**src/rtl/ahbl_to_apb.sv**
```systemverilog
// AHB-lite slave to APB master bridge: one APB access per AHB transfer,
// full-word only, with a two-cycle AHB error response on pslverr.
module ahbl_to_apb #(
  parameter int unsigned W_HADDR = 32,
  parameter int unsigned W_PADDR = 16,
  parameter int unsigned W_DATA  = 32
) (
  input  logic               clk,
  input  logic               rst,

  input  logic               ahbls_hready,
  output logic               ahbls_hready_resp,
  output logic               ahbls_hresp,
  input  logic [W_HADDR-1:0] ahbls_haddr,
  input  logic               ahbls_hwrite,
  input  logic [1:0]         ahbls_htrans,
  input  logic [2:0]         ahbls_hsize,
  input  logic [2:0]         ahbls_hburst,
  input  logic [3:0]         ahbls_hprot,
  input  logic               ahbls_hmastlock,
  input  logic [W_DATA-1:0]  ahbls_hwdata,
  output logic [W_DATA-1:0]  ahbls_hrdata,

  output logic [W_PADDR-1:0] apbm_paddr,
  output logic               apbm_psel,
  output logic               apbm_penable,
  output logic               apbm_pwrite,
  output logic [W_DATA-1:0]  apbm_pwdata,
  input  logic [W_DATA-1:0]  apbm_prdata,
  input  logic               apbm_pready,
  input  logic               apbm_pslverr
);

  typedef enum logic [2:0] {
    IDLE   = 3'd0,
    WDATA  = 3'd1,
    SETUP  = 3'd2,
    ACCESS = 3'd3,
    RESP   = 3'd4,
    ERR1   = 3'd5,
    ERR2   = 3'd6
  } state_t;

  state_t state;
  state_t next_state;
  logic   addr_accept;

  // Transfer attributes and the upper address bits are not needed by this bridge.
  logic unused_inputs;
  assign unused_inputs = ^{ahbls_hsize, ahbls_hburst, ahbls_hprot, ahbls_hmastlock,
                           ahbls_haddr, ahbls_htrans[0]};

  always_ff @(posedge clk or posedge rst) begin
    if (rst) state <= IDLE;
    else     state <= next_state;
  end

  // Next-state decode; new address phases are taken only in the ready states.
  always_comb begin
    next_state  = state;
    addr_accept = 1'b0;
    case (state)
      IDLE, RESP, ERR2: begin
        next_state = IDLE;
        if (ahbls_hready && ahbls_htrans[1]) begin
          addr_accept = 1'b1;
          next_state  = ahbls_hwrite ? WDATA : SETUP;
        end
      end
      WDATA:   next_state = SETUP;
      SETUP:   next_state = ACCESS;
      ACCESS: begin
        if (apbm_pready) next_state = apbm_pslverr ? ERR1 : RESP;
      end
      ERR1:    next_state = ERR2;
      default: next_state = IDLE;
    endcase
  end

  // Status outputs are registered copies of the decoded next state.
  always_ff @(posedge clk or posedge rst) begin
    if (rst) begin
      ahbls_hready_resp <= 1'b1;
      ahbls_hresp       <= 1'b0;
      apbm_psel         <= 1'b0;
      apbm_penable      <= 1'b0;
    end else begin
      ahbls_hready_resp <= next_state inside {IDLE, RESP, ERR2};
      ahbls_hresp       <= next_state inside {ERR1, ERR2};
      apbm_psel         <= next_state inside {SETUP, ACCESS};
      apbm_penable      <= (next_state == ACCESS);
    end
  end

  always_ff @(posedge clk or posedge rst) begin
    if (rst) begin
      apbm_paddr   <= '0;
      apbm_pwrite  <= 1'b0;
      apbm_pwdata  <= '0;
      ahbls_hrdata <= '0;
    end else begin
      if (addr_accept) begin
        apbm_paddr  <= ahbls_haddr[W_PADDR-1:0];
        apbm_pwrite <= ahbls_hwrite;
      end
      if (state == WDATA) apbm_pwdata <= ahbls_hwdata;
      if (state == ACCESS && apbm_pready && !apbm_pwrite) ahbls_hrdata <= apbm_prdata;
    end
  end

endmodule
```
**config.mk**
```make
export PLATFORM = ihp-sg13g2
export DESIGN_NAME = ahbl_to_apb
export DESIGN_NICKNAME = d
export VERILOG_FILES = /design/src/rtl/ahbl_to_apb.sv
export SDC_FILE = /design/constraint.sdc
export NUM_CORES = 1
export LEC_CHECK = 0
export BUFFER_PORTS_ARGS = -buffer_cell sg13g2_buf_1
export CORE_UTILIZATION = 49
export CTS_BUF_LIST = sg13g2_buf_16
export DETAILED_ROUTE_END_ITERATION = 8
export HOLD_SLACK_MARGIN = 0.15
export PLACE_DENSITY = 0.85
export SLEW_MARGIN = 10
export SYNTH_ARGS = -nofsm -noshare
export SYNTH_HDL_FRONTEND = slang
export SYNTH_SLANG_ARGS = --single-unit
```
**constraint.sdc**
```tcl
create_clock -name clk -period 3.3 [get_ports clk]
set_clock_uncertainty 0.05 [all_clocks]
set_input_delay 0 -clock clk [delete_from_list [all_inputs] [get_ports clk]]
set_output_delay 0 -clock clk [all_outputs]
set_load 0.005 [all_outputs]
```
# --- Yosys cells after proc, flatten, opt, wreduce, memory -nomap -nowiden ---
# Cells that the tools add are included.
op_classes:
  reduce_logical: 10
  n_eq_ne: 11
  n_mux: 7
ops:
  columns: ["cell", "n"]
  rows:
  - ["equality test 3 bit (second input constant)", 6]
  - ["case mux 3 bit (5 select lines)", 1]
  - ["equality test 3 x 2 -> 1 bit (second input constant)", 4]
  - ["zero test 3 bit", 2]
  - ["2-to-1 mux 2 bit", 2]
  - ["nonzero test 2 bit", 2]
  - ["equality test 3 x 1 -> 1 bit (second input constant)", 1]
  - ["logical AND 1 bit", 3]
  - ["2-to-1 mux 1 bit", 3]
  - ["2-to-1 mux 3 bit", 1]
  - ["nonzero test 3 bit", 1]
  - ["OR reduction 3 bit", 1]
  - ["zero test 1 bit", 1]
word_totals:
  input_bits: 115
  regBits: 88
  output_inout_bits: 85

# --- Longest topological paths before layout ---
# Gate-level depths: netlist (run 1).
depth:
  depth_word: 5
  mapped_depth: 5
  ltp_nobuf: 3

# --- Worst setup path before layout (run 1) ---
# OpenSTA, ideal clock, no wires.
synth_path:
  kind: "reg2reg"
  start: "register state[2]"
  end: "register ahbls_hrdata[0]"
  path_slack_ps: 2265
  arrival_time_ps: 863
  n_path_buf: 1
  setup_ps: 122
  period_less_slack_ps: 1035
  stages_incl_launch_ff: 5
  cell_sequence: "dfrbpq_1 -> nand2b_2 -> nor3_2 -> buf_8 -> mux2_1"
synth_between:
  elab_chain_len: 3
synth_rtl:
  columns: ["item", "line_no", "rtl"]
  rows:
  - ["from (decl)", "44", "state_t state;"]
  - ["from (signal assigned)", "55", "else state <= next_state;"]
  - ["equality test 3 x 2 -> 1 bit", "107", "if (state == ACCESS && apbm_pready && !apbm_pwrite) ahbls_hrdata <= apbm_prdata;"]
  - ["logical AND 1 bit (2 in a row)", "107", null]
  - ["to (signal assigned)", "107", null]
  - ["to (decl)", "22", "output logic [W_DATA-1:0] ahbls_hrdata,"]
# No other way between the ends.
# A chain may end at the register's enable or synchronous reset.

# --- Worst setup path in the final report (run 1) ---
layout_path:
  start: "register state[2]"
  end: "register ahbls_hrdata[22]"
# The elaborated chain is that of the path after synthesis.

==> impl_metrics.yaml, run 1 <==
layout:
  final_cells: 512
  layout-area-overhead-vs-synth_pct: 58.6
  insertedDiodeCount: 0
  final_cell_mix: "buf_1 (194), dlygate4sd3_1 (94), dfrbpq_1 (88), mux2_1 (79), buf_16 (17)"
  layout_commonest_cell: "buf_1"
  num-nets-final: 621
  layout-drive-gt1-share_pct: 4.69
placement:
  place_hpwl_um: 10100
  gp_congestion: 0.534
  io_buffers: 171
  placedCellCount: 393
global_routing:
  grt_pass1_wl_um: 23200
  grt_pass1_vias: 2977
  grt.overflow.total: 0
  antenna_found_initial: 0
  grt_util_all_layers_pct: 9.90
  grt_max_degree: 17
floorplanning:
  rows: 29
  core_area_mm2: 0.0123
  start_util_pct: 50.5
  dieArea_mm2: 0.0217
  fp.dieW_um: 147
  die_h_um: 147
  io_pins: 200
  taps: 0
pwr:
  finalPower_uw: 4520
  p_per_area_mw_per_mm2: 460
  leakage_uw: 0.262
  vdd_drop_max_v: 0.00508
run_status:
  violations: "max-fanout violations"
  status: "complete, but fails checks"
synthesis:
  synth_mux_area_share_pct: 23.8
  seq_area_frac_synth_pct: 69.6
  syn_avg_cell_area_um2: 29.9
  synth_comb_area_leader: "multiplexers"
  synth_nets: 322
  syn_inst: 207
  ys_seq_elements: 88
  synth_top_area_share_pct: 69.6
  yosys.area.top_type: "dfrbpq_1"
  ys_warn_count: 1
  synthSimpleGateAreaFrac_pct: 2.81
  ys_types: 23
  synth_compound_area_share_pct: 1.35
  synthXorXnorAreaFrac_pct: 0
  synthTopCellsByArea: "dfrbpq_1 (70%), mux2_1 (23%), buf_8 (1.1%)"
  syn_area_mm2: 0.00619
sta:
  hold_viol: 0
  hold_ws_ns: 0.217
  rsz0062_at_grt: "no"
  drv_slew: 0
  relSlewSlack_pct: 89.4
  tightest_slew_ns: 0.265
  drv_fanout: 1
  period_share_pct: 45.5
  fmax_mhz: 666
  fin_crit_ns: 1.50
  setup_viol_count_final: 0
  tns_ns: 0
worst_setup_path:
  crit_path_end_kind: "flop"
  cp_max_fo: 8
  crit_path_start_kind: "flop"
  worstPathArrival_ns: 1.54
  path_class: "reg2reg"
  r2r-start: "state[2]$_DFF_PP0_"
  critPathRequiredTime_ns: 3.33
  critPathLaunch: "state[2]$_DFF_PP0_"
detailed_routing:
  viasPerCell: 5.32
  vias: 2723
  wire_per_inst_um: 30.6
  first_pass_iters: 5
  drt-total-wl_um: 15700
  drtIter0Drc: 192
  drc_errors: 0
  drtAntennaViolNets: 0
clocking:
  cts.path.max_buffers: 2
  clk_latency_ns: 0.21
  post_cts_resized: 0
  clock_sinks: 88
  htreeDepth: 4
  cts_tree: "done"
  cts_root_buf: "buf_16"
  cts.reportedPaths.clkPinSlew_ns: 0.03
  numCtsBuffers: 17
min_path:
  hp-class: "in2async"
job:
  cap_violations: 0
## area by class of cell
| type | count | area, um2 |
|---|---|---|
| Clock buffer | 17 | 771 |
| Clock inverter | 8 | 43.5 |
| Fill cell | 405 | 2440 |
| Inverter | 4 | 21.8 |
| Multi-Input combinational cell | 107 | 1730 |
| Sequential cell | 88 | 4310 |
| Timing Repair Buffer | 288 | 2940 |
## synthesized netlist by cell type
cell type / count
nand2b_1: 2
nor2_1: 1
nand2b_2: 1
or2_2: 1
nor2_2: 1
buf_2: 3
mux2_2: 2
and2_1: 1
dfrbpq_1: 88
nand3_1: 2
nand2_2: 1
a22oi_1: 1
o21ai_1: 4
inv_1: 4
mux2_1: 79
nor3_2: 1
a21oi_1: 4
nand3b_1: 1
nand2_1: 1
buf_4: 2
buf_8: 3
nand4_1: 1
nor2b_1: 3
## path summary, 6_finish.rpt
| path | endpoint | slack (ns) | depth (start not counted) |
|---|---|---|---|
| max in group asynchronous | ahbls_hrdata[24]$_DFFE_PP0P_ | 2.29 | 6 |
| min | apbm_pwdata[5]$_DFFE_PP0P_ | 0.22 | 3 |
| min reg2reg | ahbls_hrdata[16]$_DFFE_PP0P_ | 0.26 | 1 |
| max | ahbls_hrdata[22]$_DFFE_PP0P_ | 1.80 | 5 |
| min in group clk | ahbls_hrdata[16]$_DFFE_PP0P_ | 0.26 | 1 |
| max reg2reg | ahbls_hrdata[22]$_DFFE_PP0P_ | 1.80 | 5 |
## flip-flops by register name, indices dropped and copies added, names as in the netlist
| name | cells |
|---|---|
| apbm_psel | 1 |
| apbm_penable | 1 |
| state | 3 |
| apbm_pwdata | 32 |
| ahbls_hready_resp | 1 |
| apbm_pwrite | 1 |
| ahbls_hresp | 1 |
| apbm_paddr | 16 |
| ahbls_hrdata | 32 |
## metal layers
layer   share of wire [%]  wire, um  up-vias  GRT usage (%)
Metal5                  0         0        -              0
Metal4                2.2       345        0          0.468
Metal2                 60      9410     1260           28.0
Metal3                 38      5930       55           13.1
Metal1                  -         -     1408              -
## through the flow
step | area [um2] | util (%) | worst slack [ns]
detailed placement | 7470 | 60.9 | 1.84
global placement | 7470 | 60.9 | 1.84
CTS | 9820 | 80.1 | 1.82
finish | 9820 | 80.1 | 1.80
floorplan | 6190 | - | 1.52
global route | 9820 | 80.1 | 1.68
## timing repair
item	in CTS	in global routing
hold buffers	94	0
endpoints found under the hold margin	88	0
setup buffers	0	0
## where the power goes
part / internal, uW / switching [uW] / total [uW]
registers: 2180 / 181 / 2360
logic: 671 / 410 / 1080
clock network: 750 / 323 / 1070
total: 3600 / 913 / 4520
## kinds of logic (layout without fill, tap and decap cells)
kind of cell / after synthesis / count (layout)
multiplexers: 81 / 81
buffers and inverters: 12 / 317
flip-flops: 88 / 88
AO/OA/AOI/OAI: 9 / 9
AND/OR/NAND/NOR: 17 / 17
## worst max-delay path: stages (launching register included)
cell and delay, ns:
dfrbpq_1 0.22, nand2b_2 0.14, nor3_2 0.22, buf_1 0.23
buf_1 0.28, mux2_1 0.23
No activity file was read; power rests on OpenSTA's default activity.
==> run 2: changes to the inputs <==
--- a/config.mk
+++ b/config.mk
@@ -6,11 +6,11 @@
 export NUM_CORES = 1
 export LEC_CHECK = 0
 export BUFFER_PORTS_ARGS = -buffer_cell sg13g2_buf_1
-export CORE_UTILIZATION = 49
+export CORE_UTILIZATION = 41
 export CTS_BUF_LIST = sg13g2_buf_16
 export DETAILED_ROUTE_END_ITERATION = 8
 export HOLD_SLACK_MARGIN = 0.15
-export PLACE_DENSITY = 0.85
+export PLACE_DENSITY = 0.75
 export SLEW_MARGIN = 10
 export SYNTH_ARGS = -nofsm -noshare
 export SYNTH_HDL_FRONTEND = slang
==> constraint.sdc (replaced) <==
create_clock -name clk -period 1.21 [get_ports clk]
set_clock_uncertainty 0.05 [all_clocks]
set_input_delay 0 -clock clk [delete_from_list [all_inputs] [get_ports clk]]
set_output_delay 0 -clock clk [all_outputs]
set_load 0.005 [all_outputs]
==> run 2 against run 1 <==
Against the previous run: flip-flop and latch count unchanged; combinational power increased to 2.6 times the previous value; die area increased by 15%; clock-buffer cell count unchanged; worst hold slack improved by 0.046 ns; non-clock buffer count increased by 1; clock power increased to 2.7 times the previous value; sequential share of layout area decreased by 0.15 points; cell count increased by 0.20%; global-route usage decreased by 1.7 points; the flow still finishes with violations (max-fanout violations); final area increased by 0.33%; total power increased to 2.7 times the previous value.
==> impl_metrics.yaml, run 2 (synthesis gave the netlist of run 1 again) <==
worst_setup_path:
  crit_end: "apbm_pwdata[16]$_DFFE_PP0P_"
  path_cells: "nand2b_2 -> nor2_2 -> buf_2 -> mux2_1"
  reg2regPathDepth: 4
  slowest_stage: "dfrbpq_1"
  r2r-start: "state[2]$_DFF_PP0_"
  critPathRequiredTime_ns: 1.25
  worstPathArrival_ns: 1.16
  critPathLaunch: "state[2]$_DFF_PP0_"
  critPathMaxStageDelay_ns: 0.22
  timing.rr.end: "apbm_pwdata[16]$_DFFE_PP0P_"
  cp_max_fo: 8
  crit_path_end_kind: "flop"
  crit_path_start_kind: "flop"
  path_class: "reg2reg"
  r2r_slack_ns: 0.08
layout:
  top_regs: "ahbls_hrdata (32), apbm_pwdata (32), apbm_paddr (16)"
  layout_commonest_cell: "buf_1"
  final_cell_mix: "buf_1 (189), dfrbpq_1 (88), dlygate4sd3_1 (88), mux2_1 (79), buf_16 (17)"
  num-nets-final: 622
  layout-area-overhead-vs-synth_pct: 59.2
  insertedDiodeCount: 0
  layout-drive-gt1-share_pct: 7.21
  final_cells: 513
placement:
  place_ws_ns: 0.0819
  placedCellCount: 400
  place_hpwl_um: 10100
  io_buffers: 171
  gp_congestion: 0.543
clocking:
  cts_root_buf: "buf_16"
  numCtsBuffers: 17
  cts.path.max_buffers: 2
  clock_sinks: 88
  htreeDepth: 4
  cts_tree: "done"
  cts.reportedPaths.clkPinSlew_ns: 0.02
  clk_latency_ns: 0.20
  post_cts_resized: 0
detailed_routing:
  drtAntennaViolNets: 0
  drtIter0Drc: 143
  vias: 2694
  drc_errors: 0
  viasPerCell: 5.25
  first_pass_iters: 5
  drt-total-wl_um: 14900
  wire_per_inst_um: 29.1
pwr:
  power_frac_clock_pct: 23.9
  p_int_uw: 9760
  vdd_drop_max_v: 0.0187
  power_frac_comb_pct: 23.3
  switching_share_pct: 20.1
  p_per_area_mw_per_mm2: 1240
  leakage_uw: 0.411
  power_frac_seq_pct: 52.8
  power.switching_uw: 2450
sta:
  drv_slew: 0
  hold_ws_ns: 0.263
  period_share_pct: 93.3
  fin_ws_ns: 0.0813
  setup_viol_count_final: 0
  fmax_mhz: 886
  drv_fanout: 1
  hold_viol: 0
  fin_crit_ns: 1.13
  tightest_slew_ns: 0.234
  tns_ns: 0
  rsz0062_at_grt: "no"
  relSlewSlack_pct: 90.7
floorplanning:
  rows: 32
  io_pins: 200
  start_util_pct: 41.8
  dieArea_mm2: 0.0249
  fp.dieW_um: 158
  die_h_um: 158
  taps: 0
  core_area_mm2: 0.0148
min_path:
  hp-class: "reg2reg"
global_routing:
  antenna_found_initial: 0
  grt_pass1_wl_um: 22300
  grt_max_degree: 17
  grt_pass1_vias: 3012
  grt.overflow.total: 0
  grt_util_all_layers_pct: 8.18
run_status:
  violations: "max-fanout violations"
  status: "complete, but fails checks"
job:
  cap_violations: 0
run 2: critical path, delay by kind of cell (launching register included):
family	cells	cell delay (ns)
simple gates	2	0.34
flops	1	0.22
buf+inv	1	0.20
mux	1	0.19
run 2: metal layers:
metal	global-route usage (%)	vias to the layer above	wire length (um)
Metal1	-	1407	-
Metal2	21.8	1261	8800
Metal3	12.0	26	5980
Metal5	0	-	0
Metal4	0	0	133
run 2: layout make-up:
type / count / area [um2]
multi-input cells: 107 / 1730
repair buffers: 289 / 2970
clock buffers: 17 / 771
fillers: 642 / 4950
inverters: 4 / 23.6
clock inverters: 8 / 43.5
flip-flops and latches: 88 / 4310
run 2: timing repair:
action                                 in CTS  in global routing
endpoints found under the hold margin      94                  0
hold buffers                               88                  0
setup buffers                               0                  0
run 2: power by group through the flow:
stage               combinational [uW]  sequential, uW  clock [uW]
floorplan                         1440            6410           0
global placement                  2600            6400           0
detailed placement                2630            6440           0
CTS                               2850            6420        2960
global route                      3120            6580        3060
finish                            2850            6450        2910
run 2: worst min-delay path by stage:
stage                     slack [ns]                          from  cells after the start                            to
final                           0.26  ahbls_hrdata[24]$_DFFE_PP0P_                      1  ahbls_hrdata[24]$_DFFE_PP0P_
after global routing            0.27  ahbls_hrdata[10]$_DFFE_PP0P_                      1  ahbls_hrdata[10]$_DFFE_PP0P_
after CTS                       0.26  ahbls_hrdata[10]$_DFFE_PP0P_                      1  ahbls_hrdata[10]$_DFFE_PP0P_
after detailed placement        0.14               apbm_prdata[11]                      2  ahbls_hrdata[11]$_DFFE_PP0P_
after global placement          0.14              ahbls_hwdata[25]                      2   apbm_pwdata[25]$_DFFE_PP0P_
after floorplan                 0.06                   apbm_pready                      2         ahbls_hresp$_DFF_PP0_
run 2: stage by stage:
step,util [%],instance area (um2),power (uW)
finish,66.6,9850,12200
global route,66.6,9850,12800
CTS,66.6,9850,12200
detailed placement,51.3,7600,9080
global placement,51.3,7600,8990
floorplan,-,6190,7850
==> run 3: changes to the inputs <==
--- a/config.mk
+++ b/config.mk
@@ -6,6 +6,7 @@
 export NUM_CORES = 1
 export LEC_CHECK = 0
 export BUFFER_PORTS_ARGS = -buffer_cell sg13g2_buf_1
+export CORE_MARGIN = 22
 export CORE_UTILIZATION = 41
 export CTS_BUF_LIST = sg13g2_buf_16
 export DETAILED_ROUTE_END_ITERATION = 8
==> run 3 against run 2 <==
Against the previous run: the run still ends with max-fanout violations unresolved; clock-buffer cell count unchanged; critical endpoint is now state[1]$_DFF_PP0_; total power shrank 0.40%; via count is 1.4% lower; highest routed layer unchanged; combinational power barely moved; first-iteration DRC count is 39% lower.
==> impl_metrics.yaml, run 3 (synthesis gave the netlist of run 1 again) <==
sta:
  hold_viol: 0
  tightest_slew_ns: 0.207
  fmax_mhz: 858
  period_share_pct: 96.3
  tns_ns: 0
  rsz0062_at_grt: "no"
  relSlewSlack_pct: 91.7
  setup_viol_count_final: 0
  fin_crit_ns: 1.16
  drv_fanout: 1
  drv_slew: 0
layout:
  num-nets-final: 627
  top_regs: "ahbls_hrdata (32), apbm_pwdata (32), apbm_paddr (16)"
  layout_commonest_cell: "buf_1"
  layout-area-overhead-vs-synth_pct: 59.0
  insertedDiodeCount: 0
  layout-drive-gt1-share_pct: 7.34
  final_cell_mix: "buf_1 (194), dfrbpq_1 (88), dlygate4sd3_1 (87), mux2_1 (79), buf_16 (17)"
pwr:
  leakage_uw: 0.410
  p_per_area_mw_per_mm2: 1240
  vdd_drop_max_v: 0.0166
  finalPower_uw: 12200
clocking:
  cts.reportedPaths.clkPinSlew_ns: 0.02
  numCtsBuffers: 17
  cts_tree: "done"
  htreeDepth: 4
  clk_latency_ns: 0.20
  cts_root_buf: "buf_16"
  cts.path.max_buffers: 2
  clock_sinks: 88
  post_cts_resized: 0
global_routing:
  grt_util_all_layers_pct: 7.66
  antenna_found_initial: 0
  grt_pass1_wl_um: 23500
  grt.overflow.total: 0
  grt_pass1_vias: 3060
  grt_max_degree: 17
min_path:
  hp-class: "reg2reg"
  worstHoldPathCells: 1
  hold_path_end: "apbm_paddr[8]$_DFFE_PP0P_"
  hp-start: "apbm_paddr[8]$_DFFE_PP0P_"
detailed_routing:
  viasPerCell: 5.13
  drtIter0Drc: 87
  first_pass_iters: 4
  vias: 2657
  drt-total-wl_um: 15400
  drtAntennaViolNets: 0
  wire_per_inst_um: 29.7
  drc_errors: 0
placement:
  place_hpwl_um: 11200
  gp_congestion: 0.600
  io_buffers: 171
worst_setup_path:
  r2r-start: "state[0]$_DFF_PP0_"
  reg2regPathDepth: 4
  timing.rr.end: "state[1]$_DFF_PP0_"
  r2r_slack_ns: 0.05
  critPathRequiredTime_ns: 1.25
  worstPathArrival_ns: 1.20
  path_class: "in2reg"
  crit_path_end_kind: "flop"
  cp_max_fo: 2
  crit_path_start_kind: "input port"
run_status:
  status: "complete, but fails checks"
  violations: "max-fanout violations"
floorplanning:
  io_pins: 200
  rows: 32
  die_h_um: 167
  start_util_pct: 41.8
  core_area_mm2: 0.0148
  taps: 0
  dieArea_mm2: 0.0278
  fp.dieW_um: 167
job:
  cap_violations: 0
-- run 3: cell types whose count changed in the layout (fill, tap and decap cells not counted), sizes merged --
cell	before	now
buf	218	224
dlygate4sd3	88	87
-- run 3: cell type report --
type                    instances  area (um2)
fillers                       642        4960
multi-input cells             107        1730
clock buffers                  17         771
inverters                       4        23.6
clock inverters                 8        43.5
repair buffers                294        2960
flip-flops and latches         88        4310
-- run 3: repair_timing --
action / CTS / global route
hold buffers: 87 / 0
setup buffers: 0 / 1
hold endpoints to repair: 96 / 0
endpoints found under the setup margin: 0 / 1
-- run 3: per-layer routing --
metal	share of wire (%)	track usage (%)	vias to the layer above	wire, um
Metal1	-	-	1420	-
Metal2	57	20.3	1199	8760
Metal5	0	0	-	0
Metal4	1.1	0	0	165
Metal3	42	11.4	38	6460
-- run 3: metrics by stage --
| step | hold slack (ns) | std cells | util [%] | instance area [um2] | setup WS (ns) |
|---|---|---|---|---|---|
| final | 0.264 | 518 | 66.5 | 9840 | 0.0450 |
| after global routing | 0.273 | 518 | 66.5 | 9840 | 0.00657 |
| after detailed placement | 0.139 | 405 | 51.2 | 7580 | 0.116 |
| after global placement | 0.139 | 405 | 51.2 | 7580 | 0.112 |
| after CTS | 0.266 | 517 | 66.3 | 9820 | 0.0711 |
| after floorplan | 0.0600 | 207 | - | 6190 | 0.175 |
-- run 3: how the worst max path moves through the flow --
stage	slack (ns)	startpoint	end
6_report	0.05	ahbls_hready	state[1]$_DFF_PP0_
5_1_grt	0.007	state[0]$_DFF_PP0_	state[1]$_DFF_PP0_
4_1_cts	0.07	apbm_pready	ahbls_hrdata[17]$_DFFE_PP0P_
3_5_place_dp	0.12	state[0]$_DFF_PP0_	ahbls_hrdata[17]$_DFFE_PP0P_
3_3_place_gp	0.11	state[0]$_DFF_PP0_	ahbls_hrdata[14]$_DFFE_PP0P_
2_1_floorplan	0.17	state[2]$_DFF_PP0_	ahbls_hrdata[0]$_DFFE_PP0P_
-- run 3: report_power, final --
group,switching (uW),total [uW],internal [uW]
Clock,863,2910,2050
Sequential,457,6410,5950
Combinational,1100,2840,1750
Total,2420,12200,9740
-- run 3: critical path: stages --
cell and delay (ns):
dlygate4sd3_1 0.36, buf_1 0.07, nor2b_1 0.13, nand4_1 0.19, o21ai_1 0.07, dlygate4sd3_1 0.38
